$ cat config.mk
export PLATFORM = ihp-sg13g2
export DESIGN_NAME = arc4_encrypt_flat
export DESIGN_NICKNAME = d
export VERILOG_FILES = /design/src/rtl/arc4_encrypt_if.sv /design/src/rtl/arc4_encrypt.sv /design/src/flat_wrapper.sv
export SDC_FILE = /design/constraint.sdc
export NUM_CORES = 1
export LEC_CHECK = 0
export ABC_AREA = 1
export BUFFER_PORTS_ARGS = -buffer_cell sg13g2_buf_2
export CORE_ASPECT_RATIO = 1.2
export CORE_MARGIN = 20
export CORE_UTILIZATION = 55
export CTS_BUF_LIST = sg13g2_buf_8
export CTS_CLUSTER_DIAMETER = 50
export CTS_CLUSTER_SIZE = 7
export DETAILED_ROUTE_END_ITERATION = 8
export MAX_ROUTING_LAYER = Metal4
export PLACE_DENSITY = 0.78
export REMOVE_ABC_BUFFERS = 1
export SLEW_MARGIN = 20
export SYNTH_ARGS = -nofsm -noshare
export SYNTH_HDL_FRONTEND = slang
export SYNTH_SLANG_ARGS = --single-unit
$ cat constraint.sdc
create_clock -name clk -period 2.5 [get_ports clk]
set_input_delay 0 -clock clk [delete_from_list [all_inputs] [get_ports clk]]
set_output_delay 0 -clock clk [all_outputs]
set_load 0.01 [all_outputs]
$ cat src/rtl/arc4_encrypt_if.sv
// arc4_encrypt_if: start handshake, key and the three memory ports of the
// ARC4 encryption engine bundled as one interface.
//   en, key              start request and 24-bit key
//   rdy                  engine idle/ready
//   s_addr/s_wrdata/s_wren/s_rddata   256x8 S-box memory port
//   pt_addr/pt_rddata    plaintext read port (1-cycle latency)
//   ct_addr/ct_wrdata/ct_wren         ciphertext write port
// master: the side that requests runs and owns the memories.
// slave:  the engine itself.
interface arc4_encrypt_if;
    logic        en;
    logic        rdy;
    logic [23:0] key;
    logic [7:0]  s_addr;
    logic [7:0]  s_wrdata;
    logic        s_wren;
    logic [7:0]  s_rddata;
    logic [7:0]  pt_addr;
    logic [7:0]  pt_rddata;
    logic [7:0]  ct_addr;
    logic [7:0]  ct_wrdata;
    logic        ct_wren;

    modport master (
        output en, key, s_rddata, pt_rddata,
        input  rdy, s_addr, s_wrdata, s_wren, pt_addr, ct_addr, ct_wrdata, ct_wren
    );

    modport slave (
        input  en, key, s_rddata, pt_rddata,
        output rdy, s_addr, s_wrdata, s_wren, pt_addr, ct_addr, ct_wrdata, ct_wren
    );
endinterface

$ cat src/rtl/arc4_encrypt.sv
// arc4_encrypt: ARC4 encryption engine. On an accepted en pulse it
// initialises the external S memory, runs the key schedule with the latched
// 24-bit key, then reads the length-prefixed plaintext and writes the
// length-prefixed ciphertext.
// Ports:
//   clk, rst_n   clock and asynchronous active-low reset
//   bus          arc4_encrypt_if.slave (en/key/rdy plus S, pt and ct ports)
// Option macro ARC4_ENC_DROP256_EN: discard the first 256 keystream bytes
// (RC4-drop[256]) before producing ciphertext. Undefined gives plain ARC4.
// All memory-port outputs are registered; each state's outputs are computed
// on the edge that enters it, so a read address is visible in one state and
// its data is usable in the next.
module arc4_encrypt (
    input  logic          clk,
    input  logic          rst_n,
    arc4_encrypt_if.slave bus
);

    localparam int unsigned BYTE_W = 8;
    localparam int unsigned KEY_W  = 24;
    localparam int unsigned KIDX_W = 2;

    typedef enum logic [4:0] {
        IDLE,
        INIT,
        KSA_RD_I,
        KSA_WAIT_I,
        KSA_RD_J,
        KSA_WAIT_J,
        KSA_WR_I,
        KSA_WR_J,
        LEN_RD,
        LEN_WR,
        P_RD_I,
        P_WAIT_I,
        P_RD_J,
        P_WAIT_J,
        P_WR_I,
        P_WR_J,
        P_RD_T,
        P_WAIT_T,
        DONE
    } state_t;

    state_t              state, state_n;
    logic [BYTE_W-1:0]   i, i_n;
    logic [BYTE_W-1:0]   j, j_n;
    logic [BYTE_W-1:0]   k, k_n;
    logic [BYTE_W-1:0]   len, len_n;
    logic [BYTE_W-1:0]   si, si_n;
    logic [BYTE_W-1:0]   sj, sj_n;
    logic [KIDX_W-1:0]   kidx, kidx_n;
    logic [KEY_W-1:0]    key_q, key_n;
    logic [BYTE_W-1:0]   key_byte;

    logic                rdy_q, rdy_n;
    logic [BYTE_W-1:0]   s_addr_q, s_addr_n;
    logic [BYTE_W-1:0]   s_wrdata_q, s_wrdata_n;
    logic                s_wren_q, s_wren_n;
    logic [BYTE_W-1:0]   pt_addr_q, pt_addr_n;
    logic [BYTE_W-1:0]   ct_addr_q, ct_addr_n;
    logic [BYTE_W-1:0]   ct_wrdata_q, ct_wrdata_n;
    logic                ct_wren_q, ct_wren_n;

`ifdef ARC4_ENC_DROP256_EN
    logic                drop_act, drop_act_n;
    logic [BYTE_W-1:0]   drop_cnt, drop_cnt_n;
`endif

    // Key byte picked by the explicit mod-3 counter.
    always_comb begin
        case (kidx)
            2'd0:    key_byte = key_q[23:16];
            2'd1:    key_byte = key_q[15:8];
            default: key_byte = key_q[7:0];
        endcase
    end

    // State, datapath and output registers.
    always_ff @(posedge clk or negedge rst_n) begin
        if (!rst_n) begin
            state       <= IDLE;
            i           <= '0;
            j           <= '0;
            k           <= '0;
            len         <= '0;
            si          <= '0;
            sj          <= '0;
            kidx        <= '0;
            key_q       <= '0;
            rdy_q       <= 1'b1;
            s_addr_q    <= '0;
            s_wrdata_q  <= '0;
            s_wren_q    <= 1'b0;
            pt_addr_q   <= '0;
            ct_addr_q   <= '0;
            ct_wrdata_q <= '0;
            ct_wren_q   <= 1'b0;
`ifdef ARC4_ENC_DROP256_EN
            drop_act    <= 1'b0;
            drop_cnt    <= '0;
`endif
        end else begin
            state       <= state_n;
            i           <= i_n;
            j           <= j_n;
            k           <= k_n;
            len         <= len_n;
            si          <= si_n;
            sj          <= sj_n;
            kidx        <= kidx_n;
            key_q       <= key_n;
            rdy_q       <= rdy_n;
            s_addr_q    <= s_addr_n;
            s_wrdata_q  <= s_wrdata_n;
            s_wren_q    <= s_wren_n;
            pt_addr_q   <= pt_addr_n;
            ct_addr_q   <= ct_addr_n;
            ct_wrdata_q <= ct_wrdata_n;
            ct_wren_q   <= ct_wren_n;
`ifdef ARC4_ENC_DROP256_EN
            drop_act    <= drop_act_n;
            drop_cnt    <= drop_cnt_n;
`endif
        end
    end

    // Next-state and next-output logic.
    always_comb begin
        state_n     = state;
        i_n         = i;
        j_n         = j;
        k_n         = k;
        len_n       = len;
        si_n        = si;
        sj_n        = sj;
        kidx_n      = kidx;
        key_n       = key_q;
        s_addr_n    = s_addr_q;
        s_wrdata_n  = s_wrdata_q;
        s_wren_n    = 1'b0;
        pt_addr_n   = pt_addr_q;
        ct_addr_n   = ct_addr_q;
        ct_wrdata_n = ct_wrdata_q;
        ct_wren_n   = 1'b0;
`ifdef ARC4_ENC_DROP256_EN
        drop_act_n  = drop_act;
        drop_cnt_n  = drop_cnt;
`endif

        unique case (state)
            IDLE: begin
                if (bus.en) begin
                    key_n      = bus.key;
                    i_n        = '0;
                    j_n        = '0;
                    kidx_n     = '0;
                    s_addr_n   = '0;
                    s_wrdata_n = '0;
                    s_wren_n   = 1'b1;
                    state_n    = INIT;
                end
            end
            // s[i] = i is being written this cycle; queue the next one.
            INIT: begin
                if (i == 8'd255) begin
                    i_n      = '0;
                    s_addr_n = '0;
                    state_n  = KSA_RD_I;
                end else begin
                    i_n        = BYTE_W'(i + 8'd1);
                    s_addr_n   = BYTE_W'(i + 8'd1);
                    s_wrdata_n = BYTE_W'(i + 8'd1);
                    s_wren_n   = 1'b1;
                end
            end
            KSA_RD_I:   state_n = KSA_WAIT_I;
            KSA_WAIT_I: begin
                si_n     = bus.s_rddata;
                j_n      = BYTE_W'(j + bus.s_rddata + key_byte);
                s_addr_n = j_n;
                state_n  = KSA_RD_J;
            end
            KSA_RD_J:   state_n = KSA_WAIT_J;
            KSA_WAIT_J: begin
                s_addr_n   = i;
                s_wrdata_n = bus.s_rddata;
                s_wren_n   = 1'b1;
                state_n    = KSA_WR_I;
            end
            KSA_WR_I: begin
                s_addr_n   = j;
                s_wrdata_n = si;
                s_wren_n   = 1'b1;
                state_n    = KSA_WR_J;
            end
            KSA_WR_J: begin
                i_n    = BYTE_W'(i + 8'd1);
                kidx_n = (kidx == 2'd2) ? 2'd0 : KIDX_W'(kidx + 2'd1);
                if (i == 8'd255) begin
                    pt_addr_n = '0;
                    state_n   = LEN_RD;
                end else begin
                    s_addr_n = BYTE_W'(i + 8'd1);
                    state_n  = KSA_RD_I;
                end
            end
            LEN_RD:     state_n = LEN_WR;
            // Length byte arrives; copy it to ct[0] and start the keystream.
            LEN_WR: begin
                len_n       = bus.pt_rddata;
                ct_addr_n   = '0;
                ct_wrdata_n = bus.pt_rddata;
                ct_wren_n   = 1'b1;
                j_n         = '0;
                k_n         = 8'd1;
                if (bus.pt_rddata == 8'd0) begin
                    i_n     = '0;
                    state_n = DONE;
                end else begin
                    i_n      = 8'd1;
                    s_addr_n = 8'd1;
                    state_n  = P_RD_I;
`ifdef ARC4_ENC_DROP256_EN
                    drop_act_n = 1'b1;
                    drop_cnt_n = '0;
`endif
                end
            end
            P_RD_I:     state_n = P_WAIT_I;
            P_WAIT_I: begin
                si_n     = bus.s_rddata;
                j_n      = BYTE_W'(j + bus.s_rddata);
                s_addr_n = j_n;
                state_n  = P_RD_J;
            end
            P_RD_J:     state_n = P_WAIT_J;
            P_WAIT_J: begin
                sj_n       = bus.s_rddata;
                s_addr_n   = i;
                s_wrdata_n = bus.s_rddata;
                s_wren_n   = 1'b1;
                state_n    = P_WR_I;
            end
            P_WR_I: begin
                s_addr_n   = j;
                s_wrdata_n = si;
                s_wren_n   = 1'b1;
                state_n    = P_WR_J;
            end
            // Swap done; either discard this keystream byte or fetch it.
            P_WR_J: begin
`ifdef ARC4_ENC_DROP256_EN
                if (drop_act) begin
                    drop_cnt_n = BYTE_W'(drop_cnt + 8'd1);
                    if (drop_cnt == 8'd255) begin
                        drop_act_n = 1'b0;
                    end
                    i_n      = BYTE_W'(i + 8'd1);
                    s_addr_n = BYTE_W'(i + 8'd1);
                    state_n  = P_RD_I;
                end else begin
`endif
                    s_addr_n  = BYTE_W'(si + sj);
                    pt_addr_n = k;
                    state_n   = P_RD_T;
`ifdef ARC4_ENC_DROP256_EN
                end
`endif
            end
            P_RD_T:     state_n = P_WAIT_T;
            P_WAIT_T: begin
                ct_addr_n   = k;
                ct_wrdata_n = bus.pt_rddata ^ bus.s_rddata;
                ct_wren_n   = 1'b1;
                if (k == len) begin
                    state_n = DONE;
                end else begin
                    k_n      = BYTE_W'(k + 8'd1);
                    i_n      = BYTE_W'(i + 8'd1);
                    s_addr_n = BYTE_W'(i + 8'd1);
                    state_n  = P_RD_I;
                end
            end
            DONE:       state_n = IDLE;
            default:    state_n = IDLE;
        endcase

        rdy_n = (state_n == IDLE);
    end

    assign bus.rdy       = rdy_q;
    assign bus.s_addr    = s_addr_q;
    assign bus.s_wrdata  = s_wrdata_q;
    assign bus.s_wren    = s_wren_q;
    assign bus.pt_addr   = pt_addr_q;
    assign bus.ct_addr   = ct_addr_q;
    assign bus.ct_wrdata = ct_wrdata_q;
    assign bus.ct_wren   = ct_wren_q;

endmodule

$ cat src/flat_wrapper.sv
// flat-port wrapper written by rule: the top's interface ports become plain ports
module arc4_encrypt_flat 
  (clk, rst_n, bus_en, bus_key, bus_s_rddata, bus_pt_rddata, bus_rdy, bus_s_addr, bus_s_wrdata, bus_s_wren, bus_pt_addr, bus_ct_addr, bus_ct_wrdata, bus_ct_wren);
  arc4_encrypt_if bus_i ();
  input  logic clk;
  input  logic rst_n;
  input wire logic [$bits(bus_i.en)-1:0] bus_en;
  input wire logic [$bits(bus_i.key)-1:0] bus_key;
  input wire logic [$bits(bus_i.s_rddata)-1:0] bus_s_rddata;
  input wire logic [$bits(bus_i.pt_rddata)-1:0] bus_pt_rddata;
  output wire logic [$bits(bus_i.rdy)-1:0] bus_rdy;
  output wire logic [$bits(bus_i.s_addr)-1:0] bus_s_addr;
  output wire logic [$bits(bus_i.s_wrdata)-1:0] bus_s_wrdata;
  output wire logic [$bits(bus_i.s_wren)-1:0] bus_s_wren;
  output wire logic [$bits(bus_i.pt_addr)-1:0] bus_pt_addr;
  output wire logic [$bits(bus_i.ct_addr)-1:0] bus_ct_addr;
  output wire logic [$bits(bus_i.ct_wrdata)-1:0] bus_ct_wrdata;
  output wire logic [$bits(bus_i.ct_wren)-1:0] bus_ct_wren;
  assign bus_i.en = bus_en;
  assign bus_i.key = bus_key;
  assign bus_i.s_rddata = bus_s_rddata;
  assign bus_i.pt_rddata = bus_pt_rddata;
  assign bus_rdy = bus_i.rdy;
  assign bus_s_addr = bus_i.s_addr;
  assign bus_s_wrdata = bus_i.s_wrdata;
  assign bus_s_wren = bus_i.s_wren;
  assign bus_pt_addr = bus_i.pt_addr;
  assign bus_ct_addr = bus_i.ct_addr;
  assign bus_ct_wrdata = bus_i.ct_wrdata;
  assign bus_ct_wren = bus_i.ct_wren;
  arc4_encrypt u_core (.clk(clk), .rst_n(rst_n), .bus(bus_i));
endmodule
$ cat ihp-sg13g2_excerpts/config.mk
# Some lines of ihp-sg13g2/config.mk
# A value set with ?= is a default, which the design's own settings replace.
export DONT_USE_CELLS += \
sg13g2_lgcp_1 \
sg13g2_sighold \
sg13g2_slgcp_1 \
sg13g2_dfrbp_2
export MIN_ROUTING_LAYER    ?= Metal2
export MAX_ROUTING_LAYER    ?= Metal5
$ cat ihp-sg13g2_excerpts/tech.lef
# Some lines of ihp-sg13g2/lef/sg13g2_tech.lef
LAYER Metal1
  TYPE ROUTING ;
  DIRECTION HORIZONTAL ;
  PITCH 0.42 ;
  WIDTH 0.16 ;
END Metal1
LAYER Metal2
  TYPE ROUTING ;
  DIRECTION VERTICAL ;
  PITCH 0.48 ;
  WIDTH 0.20 ;
END Metal2
LAYER Metal3
  TYPE ROUTING ;
  DIRECTION HORIZONTAL ;
  PITCH 0.42 ;
  WIDTH 0.20 ;
END Metal3
LAYER Metal4
  TYPE ROUTING ;
  DIRECTION VERTICAL ;
  PITCH 0.48 ;
  WIDTH 0.20 ;
END Metal4
LAYER Metal5
  TYPE ROUTING ;
  DIRECTION HORIZONTAL ;
  PITCH 0.42 ;
  WIDTH 0.20 ;
END Metal5
# Some lines of ihp-sg13g2/lef/sg13g2_stdcell.lef
SITE CoreSite
  CLASS CORE ;
  SIZE 0.48 BY 3.78 ;
END CoreSite
$ cat ihp-sg13g2_excerpts/setRC.tcl
# Some lines of ihp-sg13g2/setRC.tcl
# kohm/um and pF/um, for estimates until the routed wires are extracted.
set_layer_rc -layer Metal2 -resistance 2.53519E-03 -capacitance 1.69121E-04
set_layer_rc -layer Metal3 -resistance 1.54329E-03 -capacitance 1.82832E-04
set_layer_rc -layer Metal4 -resistance 6.31424E-04 -capacitance 1.66454E-04
set_layer_rc -layer Metal5 -resistance 6.84051E-04 -capacitance 8.57431E-05
set_wire_rc -signal -resistance 2.07259E-03 -capacitance 1.73072E-04
set_wire_rc -clock -resistance 2.48603E-03 -capacitance 1.44812E-04
$ cat ihp-sg13g2_excerpts/cells.lib
/* Excerpt of the cell library that the flow read, with its values unchanged. It holds, for a
   selection of cell families, the type with the most instances after synthesis (run 1). It also
   covers part of the worst setup path after layout (run 1). Some of that path's arcs have their
   delay table, in full. Of an arc's conditions, only those that set its delay on the path are kept.
   Further tables are examples, with their first few index points only. Everything else is left out.
   */
/* ihp-sg13g2/lib/sg13g2_stdcell_typ_1p20V_25C.lib */
library (sg13g2_stdcell_typ_1p20V_25C) {
  delay_model : table_lookup;
  capacitive_load_unit (1,pf);
  leakage_power_unit : "1pW";
  time_unit : "1ns";
  voltage_unit : "1V";
  input_threshold_pct_fall : 50;
  input_threshold_pct_rise : 50;
  nom_temperature : 25;
  nom_voltage : 1.2;
  output_threshold_pct_fall : 50;
  output_threshold_pct_rise : 50;
  slew_lower_threshold_pct_fall : 20;
  slew_lower_threshold_pct_rise : 20;
  slew_upper_threshold_pct_fall : 80;
  slew_upper_threshold_pct_rise : 80;
  operating_conditions (sg13g2_stdcell_typ_1p20V_25C) {
    process : 1;
    temperature : 25;
    voltage : 1.2;
  }
  power_lut_template (POWER_7x7ds1) {
    variable_1 : input_transition_time;
    variable_2 : total_output_net_capacitance;
  }
  lu_table_template (TIMING_DELAY_7x7ds1) {
    variable_1 : input_net_transition;
    variable_2 : total_output_net_capacitance;
  }
  power_lut_template (passive_POWER_7x1ds1) {
    variable_1 : input_transition_time;
  }
  cell (sg13g2_a221oi_1) {
    area : 14.5152;
    pin (Y) {
      direction : "output";
      function : "!((A1*A2)+(B1*B2)+C1)";
      max_capacitance : 0.3;
      timing () {
        related_pin : "C1";
        timing_sense : negative_unate;
        timing_type : combinational;
        when : "(!A1 * !A2 * B1 * !B2)";
        cell_fall (TIMING_DELAY_7x7ds1) {
          index_1 ("0.0186, 0.0966, 0.174, 0.3294, 0.6408, 1.263, 2.5074");
          index_2 ("0.001, 0.0234, 0.039, 0.0648, 0.108, 0.18, 0.3");
          values ( \
            "0.0251661, 0.0766591, 0.111326, 0.168722, 0.264718, 0.424709, 0.691215", \
            "0.0502462, 0.123242, 0.160686, 0.219104, 0.315089, 0.474931, 0.74202", \
            "0.0637931, 0.158347, 0.202122, 0.265656, 0.364101, 0.52419, 0.790467", \
            "0.0815354, 0.211204, 0.267073, 0.344023, 0.454387, 0.620766, 0.887927", \
            "0.104704, 0.288325, 0.364567, 0.465874, 0.603414, 0.796157, 1.0811", \
            "0.132301, 0.394867, 0.504128, 0.643297, 0.830224, 1.07615, 1.41609", \
            "0.161733, 0.529665, 0.689672, 0.893531, 1.15271, 1.49212, 1.93593" \
          );
        }
      }
    }
    pin (A1) {
      direction : "input";
      capacitance : 0.00296655;
    }
    pin (A2) {
      direction : "input";
      capacitance : 0.00300247;
    }
    pin (B1) {
      direction : "input";
      capacitance : 0.00292453;
    }
    pin (B2) {
      direction : "input";
      capacitance : 0.00302059;
    }
    pin (C1) {
      direction : "input";
      capacitance : 0.0028559;
    }
  }
  cell (sg13g2_dfrbpq_1) {
    area : 48.9888;
    cell_leakage_power : 510.516;
    pin (Q) {
      direction : "output";
      function : "IQ";
      max_capacitance : 0.3;
    }
    pin (CLK) {
      direction : "input";
      capacitance : 0.00276968;
      internal_power () {
        rise_power (passive_POWER_7x1ds1) {
          index_1 ("0.0186, 0.0966, 0.174");
          values ( \
            "0.0110468, 0.0106605, 0.0106869" \
          );
        }
      }
    }
    pin (D) {
      direction : "input";
      capacitance : 0.00141962;
    }
    pin (RESET_B) {
      direction : "input";
      capacitance : 0.00508666;
    }
    ff (IQ,IQN) {
      clear : "RESET_B'";
      clocked_on : "CLK";
      next_state : "D";
    }
  }
  cell (sg13g2_inv_1) {
    area : 5.4432;
    cell_leakage_power : 63.0032;
    pin (Y) {
      direction : "output";
      function : "!(A)";
      max_capacitance : 0.3;
    }
    pin (A) {
      direction : "input";
      capacitance : 0.00286745;
    }
  }
  cell (sg13g2_nand2_1) {
    area : 7.2576;
    cell_leakage_power : 81.2456;
    pin (Y) {
      direction : "output";
      function : "!(A*B)";
      max_capacitance : 0.3;
      internal_power () {
        related_pin : "B";
        rise_power (POWER_7x7ds1) {
          index_1 ("0.0186, 0.0966, 0.174");
          index_2 ("0.001, 0.0234, 0.039");
          values ( \
            "0.00191815, 0.00206323, 0.00203896", \
            "0.00176814, 0.00192937, 0.00193448", \
            "0.00188254, 0.00186873, 0.00190522" \
          );
        }
      }
    }
    pin (A) {
      direction : "input";
      capacitance : 0.00288593;
    }
    pin (B) {
      direction : "input";
      capacitance : 0.00297812;
    }
  }
  cell (sg13g2_nor2_1) {
    area : 7.2576;
    pin (Y) {
      direction : "output";
      function : "!(A+B)";
      max_capacitance : 0.3;
      timing () {
        related_pin : "B";
        timing_sense : negative_unate;
        timing_type : combinational;
        cell_rise (TIMING_DELAY_7x7ds1) {
          index_1 ("0.0186, 0.0966, 0.174, 0.3294, 0.6408, 1.263, 2.5074");
          index_2 ("0.001, 0.0234, 0.039, 0.0648, 0.108, 0.18, 0.3");
          values ( \
            "0.0354437, 0.167884, 0.257977, 0.406183, 0.654438, 1.06774, 1.75696", \
            "0.0583183, 0.203188, 0.293381, 0.442158, 0.690831, 1.10461, 1.79402", \
            "0.0706742, 0.236449, 0.327929, 0.476635, 0.725244, 1.14, 1.82824", \
            "0.0875366, 0.294866, 0.395804, 0.54924, 0.798443, 1.21217, 1.90141", \
            "0.110238, 0.382659, 0.507416, 0.682432, 0.944948, 1.36212, 2.05097", \
            "0.139966, 0.503209, 0.664244, 0.885028, 1.19355, 1.64636, 2.34522", \
            "0.178398, 0.659607, 0.878351, 1.16965, 1.5666, 2.11326, 2.89652" \
          );
        }
      }
    }
    pin (A) {
      direction : "input";
      capacitance : 0.00304068;
    }
    pin (B) {
      direction : "input";
      capacitance : 0.00291906;
    }
  }
}
---- Cells and area after synthesis (run 1), for the excerpt's cell types ----
cells by type
  cell              count  area of all instances (um^2)
  nand2_1           150    1,088.6
  dfrbpq_1          122    5,976.6
  inv_1             97     528.0
  nor2_1            64     464.5
  a221oi_1          12     174.2
  other types (29)  342    3,758.9
  all cells         787    11,990.9

---- Slew, load and delay along the final worst setup path (run 1) ----
With extracted wires. A load is pins plus wire; the timer also models wire resistance, so a delay can differ from the table's value at that load.
start of the path
  path type ............................... register -> register
  clock arrival at the launching flip-flop .. 0.2932 ns
arc by arc
  cell      arc       edge in and out  input wire delay (ns)  input slew (ns)  load capacitance (pF)  cell delay (ns)
  dfrbpq_1  CLK to Q  rise to rise     0.0000                 0.0248           0.0296                 0.2418
  nand2_1   A to Y    rise to fall     0.0002                 0.1258           0.0113                 0.1133
  nor2_1    B to Y    fall to rise     0.0002                 0.0902           0.0162                 0.1541
  inv_1     A to Y    rise to fall     0.0001                 0.1542           0.0175                 0.1179
  nor2_1    B to Y    fall to rise     0.0001                 0.0912           0.0366                 0.2765
  inv_1     A to Y    rise to fall     0.0002                 0.3104           0.0085                 0.1074
  nor2_1    B to Y    fall to rise     0.0001                 0.0794           0.0457                 0.3233
  nand2_1   B to Y    rise to fall     0.0014                 0.3838           0.0098                 0.1614
  nand3b_1  B to Y    fall to rise     0.0001                 0.1100           0.0036                 0.0694
  a221oi_1  C1 to Y   rise to fall     0.0000                 0.0504           0.0072                 0.0522
  a21oi_1   A1 to Y   fall to rise     0.0001                 0.1266           0.0034                 0.0938
  a21o_1    B1 to X   rise to rise     0.0000                 0.0710           0.0022                 0.0793
end of the path
  data arrival time ....................... 2.0861 ns
  required time ........................... 2.6804 ns
  slack ................................... 0.5943 ns

==> out/metrics.yaml, run 1 <==
drt-total-wl_mm: 25.1
power_leakage_nw: 528
ys_ff_latch: 122
violations: "max-fanout violations"
postSynthCellCount: 787
syn_area_sq_um: 12000
grt_pass1_vias: 5853
largest_reg_flops: 24
synthSimpleGateAreaFrac_pct: 24.0
gr-total-overflow: 0
finalMaxSlewViolations: 0
ys_top_cells_by_area: "dfrbpq_1, nand2_1, o21ai_1"
viasPerCell: 5.93
clock_path_buffers: 3
grt_max_degree: 17
setup_slack_ns: 0.594
synth_compound_area_share_pct: 11.1
area_growth_pct: 22.8
io_pins: 86
netlist.area_leader.share_pct: 49.8
maxCapViolations: 0
path_common_cell: "nor2_1"
wl_metal2_mm: 13.7
chipHeight_microns: 202
tns_ns: 0
synth_xor_area_share_pct: 4.72
dp_hpwl_mm: 18.7
nNetsFinal: 1031
wl_per_cell_microns: 25.3
dieArea_sq_um: 35300
coreArea_sq_um: 21300
grt_use_total_pct: 13.2
drv_fanout: 1
drive_gt1_share_pct: 19.1
synth_ff_type: "dfrbpq_1"
start_util_pct: 56.2
fin_crit_sh_pct: 76.2
seq_area_frac_synth_pct: 49.8
firstDrtPassIters: 4
max_freq_ghz: 0.525
finalPower_mw: 8.13
top_usage_layer: "Metal2"
fin_crit_ns: 1.91
gp_congestion: 0.640
synth.mux.area_fraction_pct: 3.63
cts_sinks: 122
hold_viol: 0
htreeDepth: 5
synth_area_per_cell_sq_um: 15.2
peakVddDrop_mv: 7.74
worstPathBufferInverterCount: 2
yosysMostFrequentCell: "nand2_1"
crit_fanout: 7
postCtsSetupRepairBufs: 0
skew_ns: 0.00596
metal4_length_mm: 1.00
metal3_usage_pct: 14.3
critical-path-max-stage-delay_ns: 0.32
rows: 42
synth_comb_area_leader: "simple AND/OR/NAND/NOR gates"
grt_antenna_before_repair: 0
ctsRootBufferMaster: "buf_8"
n_tap_cell: 0
antenna_cells: 0
io_buffers: 85
rsz0062_at_grt: "no"
ctsHoldBuffers: 41
clk_latency_ns: 0.30
dr_wl_metal3_mm: 10.4
fin_util_pct: 69.0
top_register: "u_core.key_q"
yosys.area.top_type: "dfrbpq_1"
ys_types: 34
critPathTopFamily: "simple AND/OR/NAND/NOR gates"
cts.clk_slew.worst_paths_ns: 0.02
path_class: "reg -> reg"
setup_viol: 0
grt_util_metal4_pct: 0
critPathCaptureType: "flip-flop"
fillers: 986
grt_first_pass_wirelength_mm: 39.0
synth_common_cells: "nand2_1, dfrbpq_1, inv_1"
worst_pin_slew_ns: 0.384
cp_cell_sequence: "nand2_1 -> nor2_1 -> inv_1 -> nor2_1 -> inv_1 -> nor2_1 -> nand2_1 -> nand3b_1 -> a221oi_1 -> a21oi_1 -> a21o_1"
die_w_microns: 175
metal2_usage_pct: 25.0
crit_slowest_cell: "nor2_1"
outcome: "complete, but fails checks"
cts_buffers: 49
r2r_slack_ns: 0.59
num_vias: 5879
cts_tree: "done"
preCtsSetupSlack_ns: 0.626
drt_iter0_drc: 280
arrival_ns: 2.09
cp-start-kind: "flip-flop"
yosys_warnings: 1
register_area_sq_um: 5980
cts_resized: 0
hp-class: "in -> reg"
worstPathRequired_ns: 2.68
fin_hold_ws_ns: 0.0431
powerDensity_nw_per_um2: 552
multi_input_area_sq_um: 5220
max_slew_margin_pct: 84.7
drc: 0
ant_nets: 0
[path summary, 6_finish.rpt]
kind	startpoint	to	cells after the start
min in group asynchronous	rst_n	u_core.key_q[22]$_DFFE_PN0P_	2
worst min-delay path	bus_en	u_core.key_q[11]$_DFFE_PN0P_	3
worst max register to register	u_core.state[1]$_DFF_PN0_	u_core.bus.s_addr[2]$_DFFE_PN0P_	11
worst min register to register	u_core.bus.pt_addr[5]$_DFFE_PN0P_	u_core.bus.pt_addr[5]$_DFFE_PN0P_	2
worst max-delay path	u_core.state[1]$_DFF_PN0_	u_core.bus.s_addr[2]$_DFFE_PN0P_	11
max in group asynchronous	rst_n	u_core.key_q[16]$_DFFE_PN0P_	6
[where the power goes]
part / internal, mW / switching, mW / total [mW]
registers: 3.34 / 0.236 / 3.58
logic: 1.02 / 1.42 / 2.43
clock network: 1.44 / 0.684 / 2.12
total: 5.79 / 2.34 / 8.13
[layout make-up]
cell class / instances / share of cell area [%]
Inverter: 102 / 3.88
Timing Repair Buffer: 171 / 12.1
Sequential cell: 122 / 40.6
Clock inverter: 6 / 0.222
Multi-Input combinational cell: 542 / 35.4
Clock buffer: 49 / 7.85
[cell families after synthesis]
kind of cell	Yosys count
flip-flops	122
AO/OA/AOI/OAI	134
multiplexers	24
XOR/XNOR	39
AND/OR/NAND/NOR	345
buffers and inverters	123
[metrics by stage]
stage / instances / instance area, sq um
6_report: 992 / 14700
5_1_grt: 992 / 14700
4_1_cts: 992 / 14700
3_5_place_dp: 896 / 12900
3_3_place_gp: 896 / 12900
2_1_floorplan: 766 / 11800
[routing by layer]
layer	vias to the layer above	share of wire (%)
Metal1	3073	-
Metal2	2654	54
Metal3	152	42
Metal4	0	4.0
Metal5	-	0
[worst reg2reg max path, delay by kind of cell (launching register included)]
kind / cells / stage delay, ns
AND/OR/NAND/NOR: 6 / 1.09
flip-flops: 1 / 0.24
buffers and inverters: 2 / 0.23
AO/OA/AOI/OAI: 3 / 0.22
[cell usage in the layout, fill, tap and decap left out]
cell type,n
nand2_1,150
dfrbpq_1,122
inv_1,103
buf_2,86
o21ai_1,67
nor2_1,64
buf_8,49
buf_1,43
dlygate4sd3_1,41
nand2_2,34
nand3_1,34
a21oi_1,34
mux2_1,24
xor2_1,23
xnor2_1,16
nor3_1,13
a22oi_1,13
a221oi_1,12
nand2b_1,10
nor2_2,9
nand4_1,7
a21o_1,7
nor4_1,6
nor2b_1,5
and2_1,4
inv_2,3
nand3b_1,3
inv_4,2
nor2b_2,2
or4_1,1
nor3_2,1
or2_1,1
nand2b_2,1
a21oi_2,1
buf_4,1
Power figures use the tool's default switching activity.
==> inputs of run 2 (changes only) <==
==> constraint.sdc (replaced) <==
create_clock -name clk -period 1.8 [get_ports clk]
set_input_delay 0 -clock clk [delete_from_list [all_inputs] [get_ports clk]]
set_output_delay 0 -clock clk [all_outputs]
set_load 0.01 [all_outputs]
==> run 2 against run 1 <==
The flow still finishes with violations (max-fanout violations). Clock skew is 0.0016 ns higher. Clock power is 39% higher. Sequential cell count stayed put. Sequential power is 39% higher. Via count is 4.1% higher. Sequential share of layout area is 0.91 points lower. First-iteration DRC count is 44% higher.
==> out/metrics.yaml, run 2 (same netlist as run 1, synthesis figures left out) <==
cts_sinks: 122  # unchanged
num_vias: 6120  # +4.1%
hp-class: "in -> reg"
wl_per_cell_microns: 24.7  # -2.4%
metal4_length_mm: 1.55  # +55%
rsz0062_at_grt: "yes"
nNetsFinal: 1074  # +4.2%
max_freq_ghz: 0.599
fillers: 973  # -1.3%
finalMaxSlewViolations: 0  # unchanged
r2r_end: "u_core.j[7]$_DFFE_PN0P_"
crit_fanout: 5  # -2
drive_gt1_share_pct: 20.0  # +0.95 points
critPathTopFamily: "simple AND/OR/NAND/NOR gates"
grt_max_degree: 17  # unchanged
start_util_pct: 56.2  # unchanged
fin_crit_sh_pct: 92.8
cp_cell_sequence: "dlygate4sd3_1 -> buf_2 -> inv_1 -> nand2_2 -> nand2_1 -> nand2_1 -> nand2_1 -> nor2_2 -> o21ai_1 -> nand2_2 -> nand2_2 -> nand2_2 -> nand2_2 -> nand2_2 -> nand2_2 -> nand2_2 -> nand2_2 -> a21oi_1 -> nand2_2 -> nand3_1 -> buf_1 -> nand3_1"
rows: 42  # unchanged
outcome: "complete, but fails checks"
arrival_ns: 1.85  # -0.24 ns
coreArea_sq_um: 21300  # unchanged
crit_slowest_cell: "dlygate4sd3_1"
cts_buffers: 49  # unchanged
clock_path_buffers: 3  # unchanged
cts_tree: "done"
dp_hpwl_mm: 18.7  # +0.24%
top_register: "u_core.key_q"
power_leakage_nw: 511  # -3.1%
die_w_microns: 175  # unchanged
worstPathRequired_ns: 1.98  # -0.70 ns
critPathCaptureType: "flip-flop"
peakVddDrop_mv: 27.1  # +250%
io_buffers: 85  # unchanged
gr-total-overflow: 0  # unchanged
fin_crit_ns: 1.67
critical-path-max-stage-delay_ns: 0.37  # +0.05 ns
hold_viol: 0  # unchanged
grt_use_total_pct: 13.5  # +0.31 points
n_tap_cell: 0  # unchanged
path_class: "in -> reg"
mostFrequentLayoutCells: "nand2_1, dfrbpq_1, inv_1"
grt_first_pass_wirelength_mm: 39.9  # +2.2%
dieArea_sq_um: 35300  # unchanged
tns_ns: 0  # unchanged
finalPower_mw: 11.5  # +41%
violations: "max-fanout violations"
ant_nets: 0  # unchanged
cp-start-kind: "input pin"
gp_congestion: 0.645  # +0.91%
firstDrtPassIters: 4  # unchanged
drc: 0  # unchanged
path_depth: 22  # +11
min_delay_path_depth: 4  # +1
dr.max_layer_used: "Metal4"
wl_metal2_mm: 13.7  # +0.45%
fin_hold_ws_ns: 0.0943  # +0.0512 ns
worstPathBufferInverterCount: 4  # +2
min_to: "u_core.j[1]$_DFFE_PN0P_"
r2r_slack_ns: 0.13  # -0.46 ns
skew_ns: 0.00759  # +0.00163 ns
grt_pass1_vias: 6034  # +3.1%
drv_fanout: 1  # unchanged
setup_viol: 0  # unchanged
viasPerCell: 5.91  # -0.23%
htreeDepth: 5  # unchanged
area_growth_pct: 25.8
min-delay-start: "bus_en"
dr_wl_metal3_mm: 10.3  # -1.5%
drt-total-wl_mm: 25.5  # +1.8%
layout_commonest_cell: "nand2_1"
largest_reg_flops: 24  # unchanged
drt_iter0_drc: 402  # +44%
antenna_cells: 0  # unchanged
maxCapViolations: 0  # unchanged
cts.clk_slew.worst_paths_ns: 0.02  # about the same
io_pins: 86  # unchanged
grt_antenna_before_repair: 0  # unchanged
max_slew_margin_pct: 87.3  # +2.6 points
ctsRootBufferMaster: "buf_8"
powerDensity_nw_per_um2: 761  # +38%
worst_pin_slew_ns: 0.319  # -0.0649 ns
reg2reg_depth: 21  # +10
r2r-start: "u_core.j[0]$_DFFE_PN0P_"
clk_latency_ns: 0.30  # about the same
chipHeight_microns: 202  # unchanged
path_common_cell: "nand2_2"
[run 2: cell types whose count changed in the layout (fill, tap and decap cells not counted), sizes merged]
cell / previous run / this run
buf: 179 / 222
[run 2: worst min-delay path, delay by kind of cell]
family / cells / cell delay (ns)
compound gates: 2 / 0.23
simple gates: 1 / 0.06
buf+inv: 1 / 0.07
[run 2: how the worst max path moves through the flow]
stage                                     from                               end  slack, ns
CTS                 u_core.kidx[1]$_DFFE_PN0P_  u_core.bus.s_addr[7]$_DFFE_PN0P_       0.07
floorplan            u_core.state[0]$_DFF_PN0_  u_core.bus.s_addr[7]$_DFFE_PN0P_      -0.27
detailed placement  u_core.kidx[1]$_DFFE_PN0P_  u_core.bus.s_addr[7]$_DFFE_PN0P_       0.08
global route           u_core.j[0]$_DFFE_PN0P_  u_core.bus.s_addr[7]$_DFFE_PN0P_      -0.01
global placement       u_core.j[0]$_DFFE_PN0P_  u_core.bus.s_addr[7]$_DFFE_PN0P_       0.13
finish                         bus_s_rddata[1]           u_core.j[7]$_DFFE_PN0P_       0.13
[run 2: area by class of cell]
class | instances | area [sq um] | area share (%)
Sequential cell | 122 | 5980 | 39.7
Timing Repair Buffer | 214 | 2100 | 14.0
Clock inverter | 6 | 32.7 | 0.216
Inverter | 102 | 572 | 3.79
Clock buffer | 49 | 1160 | 7.66
Multi-Input combinational cell | 542 | 5240 | 34.7
[run 2: through the flow]
| step | cell area [sq um] | cells | worst slack (ns) | util (%) |
|---|---|---|---|---|
| final | 15100 | 1035 | 0.129 | 70.7 |
| after global routing | 15100 | 1035 | -0.0113 | 70.7 |
| after CTS | 15000 | 1028 | 0.0707 | 70.3 |
| after detailed placement | 13100 | 932 | 0.0795 | 61.6 |
| after global placement | 13100 | 931 | 0.126 | 61.6 |
| after floorplan | 11800 | 766 | -0.267 | - |
[run 2: what timing repair did]
item,4_1_cts,5_1_grt
hold buffers,41,0
setup endpoints to repair,0,12
hold endpoints to repair,57,0
gates resized for setup,0,11
setup buffers,0,7
[run 2: layer usage]
metal | track usage [%] | vias up
Metal5 | - | -
Metal4 | 0.417 | 0
Metal3 | 13.9 | 229
Metal2 | 26.2 | 2728
Metal1 | - | 3163
[run 2: report_power, final]
part	switching, mW	internal [mW]
clock	0.950	2.00
sequential	0.317	4.64
combinational	2.04	1.53
total	3.31	8.17
==> inputs of run 3 (changes only) <==
--- a/config.mk
+++ b/config.mk
@@ -9,13 +9,12 @@
 export BUFFER_PORTS_ARGS = -buffer_cell sg13g2_buf_2
 export CORE_ASPECT_RATIO = 1.2
 export CORE_MARGIN = 20
-export CORE_UTILIZATION = 55
+export CORE_UTILIZATION = 40
 export CTS_BUF_LIST = sg13g2_buf_8
 export CTS_CLUSTER_DIAMETER = 50
 export CTS_CLUSTER_SIZE = 7
 export DETAILED_ROUTE_END_ITERATION = 8
 export MAX_ROUTING_LAYER = Metal4
-export PLACE_DENSITY = 0.78
 export REMOVE_ABC_BUFFERS = 1
 export SLEW_MARGIN = 20
 export SYNTH_ARGS = -nofsm -noshare
==> run 3 against run 2 <==
The flow still finishes with violations (max-fanout violations). Register-to-register slack worse by 0.03 ns. Total power is 0.56% higher. Clock-buffer cell count stayed put. Sequential share of layout area is 0.20 points lower. Final cell count is 0.97% higher. Sequential cell count stayed put. Design area is 0.51% higher. Sequential power hardly changed. Clock power hardly changed. Highest routed layer unchanged.
==> out/metrics.yaml, run 3 (same netlist as run 1, synthesis figures left out) <==
multi_input_area_sq_um: 5250  # +0.28%
htreeDepth: 5  # unchanged
preCtsSetupSlack_ns: 0.0900  # +0.0105 ns
area_growth_pct: 26.4
path_common_cell: "nand2_2"
dieArea_sq_um: 45500  # +29%
metal4_length_mm: 1.23  # -20%
cts_buffers: 49  # unchanged
io_pins: 86  # unchanged
skew_ns: 0.00884  # +0.00126 ns
rows: 49  # +17%
antenna_cells: 0  # unchanged
clock_path_buffers: 3  # unchanged
nNetsFinal: 1084  # +0.93%
cp-start-kind: "input pin"
grt_use_total_pct: 11.1  # -2.5 points
wl_per_cell_microns: 25.7  # +4.1%
critPathTopFamily: "simple AND/OR/NAND/NOR gates"
drt_iter0_drc: 326  # -19%
start_util_pct: 41.1  # -15 points
path_depth: 21  # -4.5%
dp_hpwl_mm: 20.3  # +8.3%
violations: "max-fanout violations"
ctsRootBufferMaster: "buf_8"
worstPathBufferInverterCount: 2  # -2
worstSetupStartpoint: "bus_s_rddata[0]"
outcome: "complete, but fails checks"
power_leakage_nw: 970  # +90%
cts_sinks: 122  # unchanged
cp_cell_sequence: "dlygate4sd3_1 -> buf_2 -> nand2_2 -> o21ai_1 -> nand2_2 -> nand2_2 -> nand2b_1 -> nand2_2 -> nand2b_1 -> nand2_2 -> nand2_2 -> nand2_2 -> nand2_2 -> nand2_2 -> nand2_2 -> nand2_2 -> nor2_2 -> nand3b_1 -> o21ai_1 -> nor2_1 -> a21oi_1"
peakVddDrop_mv: 10.6  # -61%
fin_crit_sh_pct: 94.7  # +1.9 points
path_class: "in -> reg"
finalPower_mw: 11.5  # +0.56%
max_freq_ghz: 0.587  # -2.0%
r2r-start: "u_core.j[0]$_DFFE_PN0P_"
maxCapViolations: 0  # unchanged
hold_viol: 0  # unchanged
drt-total-wl_mm: 26.8  # +5.1%
top_register: "u_core.key_q"
fillers: 1698  # +75%
io_buffers: 85  # unchanged
finalMaxSlewViolations: 0  # unchanged
grt_max_degree: 17  # unchanged
grt_pass1_vias: 6152  # +2.0%
die_w_microns: 198  # +13%
clk_latency_ns: 0.31  # about the same
critPathCaptureType: "flip-flop"
max_slew_margin_pct: 85.9  # -1.4 points
worst_pin_slew_ns: 0.354  # +0.0356 ns
arrival_ns: 1.88  # +0.03 ns
n_tap_cell: 0  # unchanged
firstDrtPassIters: 4  # unchanged
dr_wl_metal3_mm: 11.4  # +11%
reg2reg_depth: 19  # -9.5%
hp-class: "in -> reg"
fin_hold_ws_ns: 0.0289  # -0.0654 ns
drive_gt1_share_pct: 20.1  # +0.096 points
layout_commonest_cell: "nand2_1"
critical-path-max-stage-delay_ns: 0.35  # -0.02 ns
coreArea_sq_um: 29200  # +37%
drc: 0  # unchanged
gr-total-overflow: 0  # unchanged
crit_fanout: 5  # unchanged
powerDensity_nw_per_um2: 761  # about the same
gp_congestion: 0.650  # +0.76%
grt_antenna_before_repair: 0  # unchanged
crit_slowest_cell: "dlygate4sd3_1"
min_delay_path_depth: 3  # -1
final-instance-count-excl-fill: 1045  # +0.97%
viasPerCell: 5.78  # -2.3%
fin_crit_ns: 1.70  # +0.0333 ns
cts.clk_slew.worst_paths_ns: 0.02  # about the same
worstPathRequired_ns: 1.97  # about the same
num_vias: 6038  # -1.3%
largest_reg_flops: 24  # unchanged
setup_viol: 0  # unchanged
drv_fanout: 1  # unchanged
dp.cells: 935  # +0.32%
register_area_sq_um: 5980  # unchanged
setup_slack_ns: 0.0961  # -0.0333 ns
ant_nets: 0  # unchanged
min-delay-start: "bus_s_rddata[1]"
cts_tree: "done"
rsz0062_at_grt: "yes"
grt_first_pass_wirelength_mm: 41.2  # +3.1%
mostFrequentLayoutCells: "nand2_1, dfrbpq_1, inv_1"
wl_metal2_mm: 14.2  # +3.6%
chipHeight_microns: 230  # +14%
tns_ns: 0  # unchanged
## run 3: changes by cell type in the layout (fill, tap and decap cells not counted), sizes merged
cell / previous run / this run
buf: 222 / 234
dlygate4sd3: 41 / 39
## run 3: final timing paths
kind                                                     end  slack, ns
max in group asynchronous           u_core.sj[6]$_DFFE_PN0P_       1.27
setup / recovery            u_core.bus.s_addr[6]$_DFFE_PN0P_        0.1
hold reg to reg            u_core.bus.pt_addr[7]$_DFFE_PN0P_       0.28
setup reg to reg            u_core.bus.s_addr[6]$_DFFE_PN0P_        0.1
min in group asynchronous            u_core.i[2]$_DFFE_PN0P_       0.07
hold / removal                      u_core.si[1]$_DFFE_PN0P_       0.03
## run 3: through the flow
stage                     utilization [%]  cell area [sq um]
after floorplan                         -              11800
after global placement               45.2              13200
after detailed placement             45.2              13200
after CTS                            51.4              15000
after global routing                 52.0              15200
final                                52.0              15200
## run 3: power by group
group          internal (mW)  total (mW)  switching, mW
Clock                   2.00        2.95          0.952
Sequential              4.64        4.95          0.303
Combinational           1.57        3.65           2.07
Total                   8.22        11.5           3.33
## run 3: what timing repair did
action / CTS / global route
hold endpoints to repair: 53 / 0
endpoints found under the setup margin: 0 / 17
hold buffers: 39 / 0
setup buffers: 0 / 16
resized for setup: 0 / 15
## run 3: worst register-to-register path, stage by stage (launching register included)
cell      delay (ns)
dfrbpq_2        0.20
nand2_2         0.06
o21ai_1         0.18
nand2_2         0.10
nand2_2         0.05
nand2b_1        0.11
nand2_2         0.07
nand2b_1        0.07
nand2_2         0.05
nand2_2         0.06
nand2_2         0.04
nand2_2         0.05
nand2_2         0.04
nand2_2         0.06
nand2_2         0.05
nor2_2          0.04
nand3b_1        0.10
o21ai_1         0.10
nor2_1          0.08
a21oi_1         0.08
## run 3: final cells by class
type / instances / area share, %
sequential: 122 / 39.5
inverter: 102 / 3.77
multi-input combinational: 542 / 34.6
clock inverter: 6 / 0.215
timing repair buffer: 224 / 14.3
clock buffer: 49 / 7.62
## run 3: metal layers
metal	GRT usage, %	part of all wire [%]	vias to the layer above
Metal5	-	0	-
Metal4	0.109	4.6	0
Metal3	12.2	42	125
Metal2	20.6	53	2735
Metal1	-	-	3178
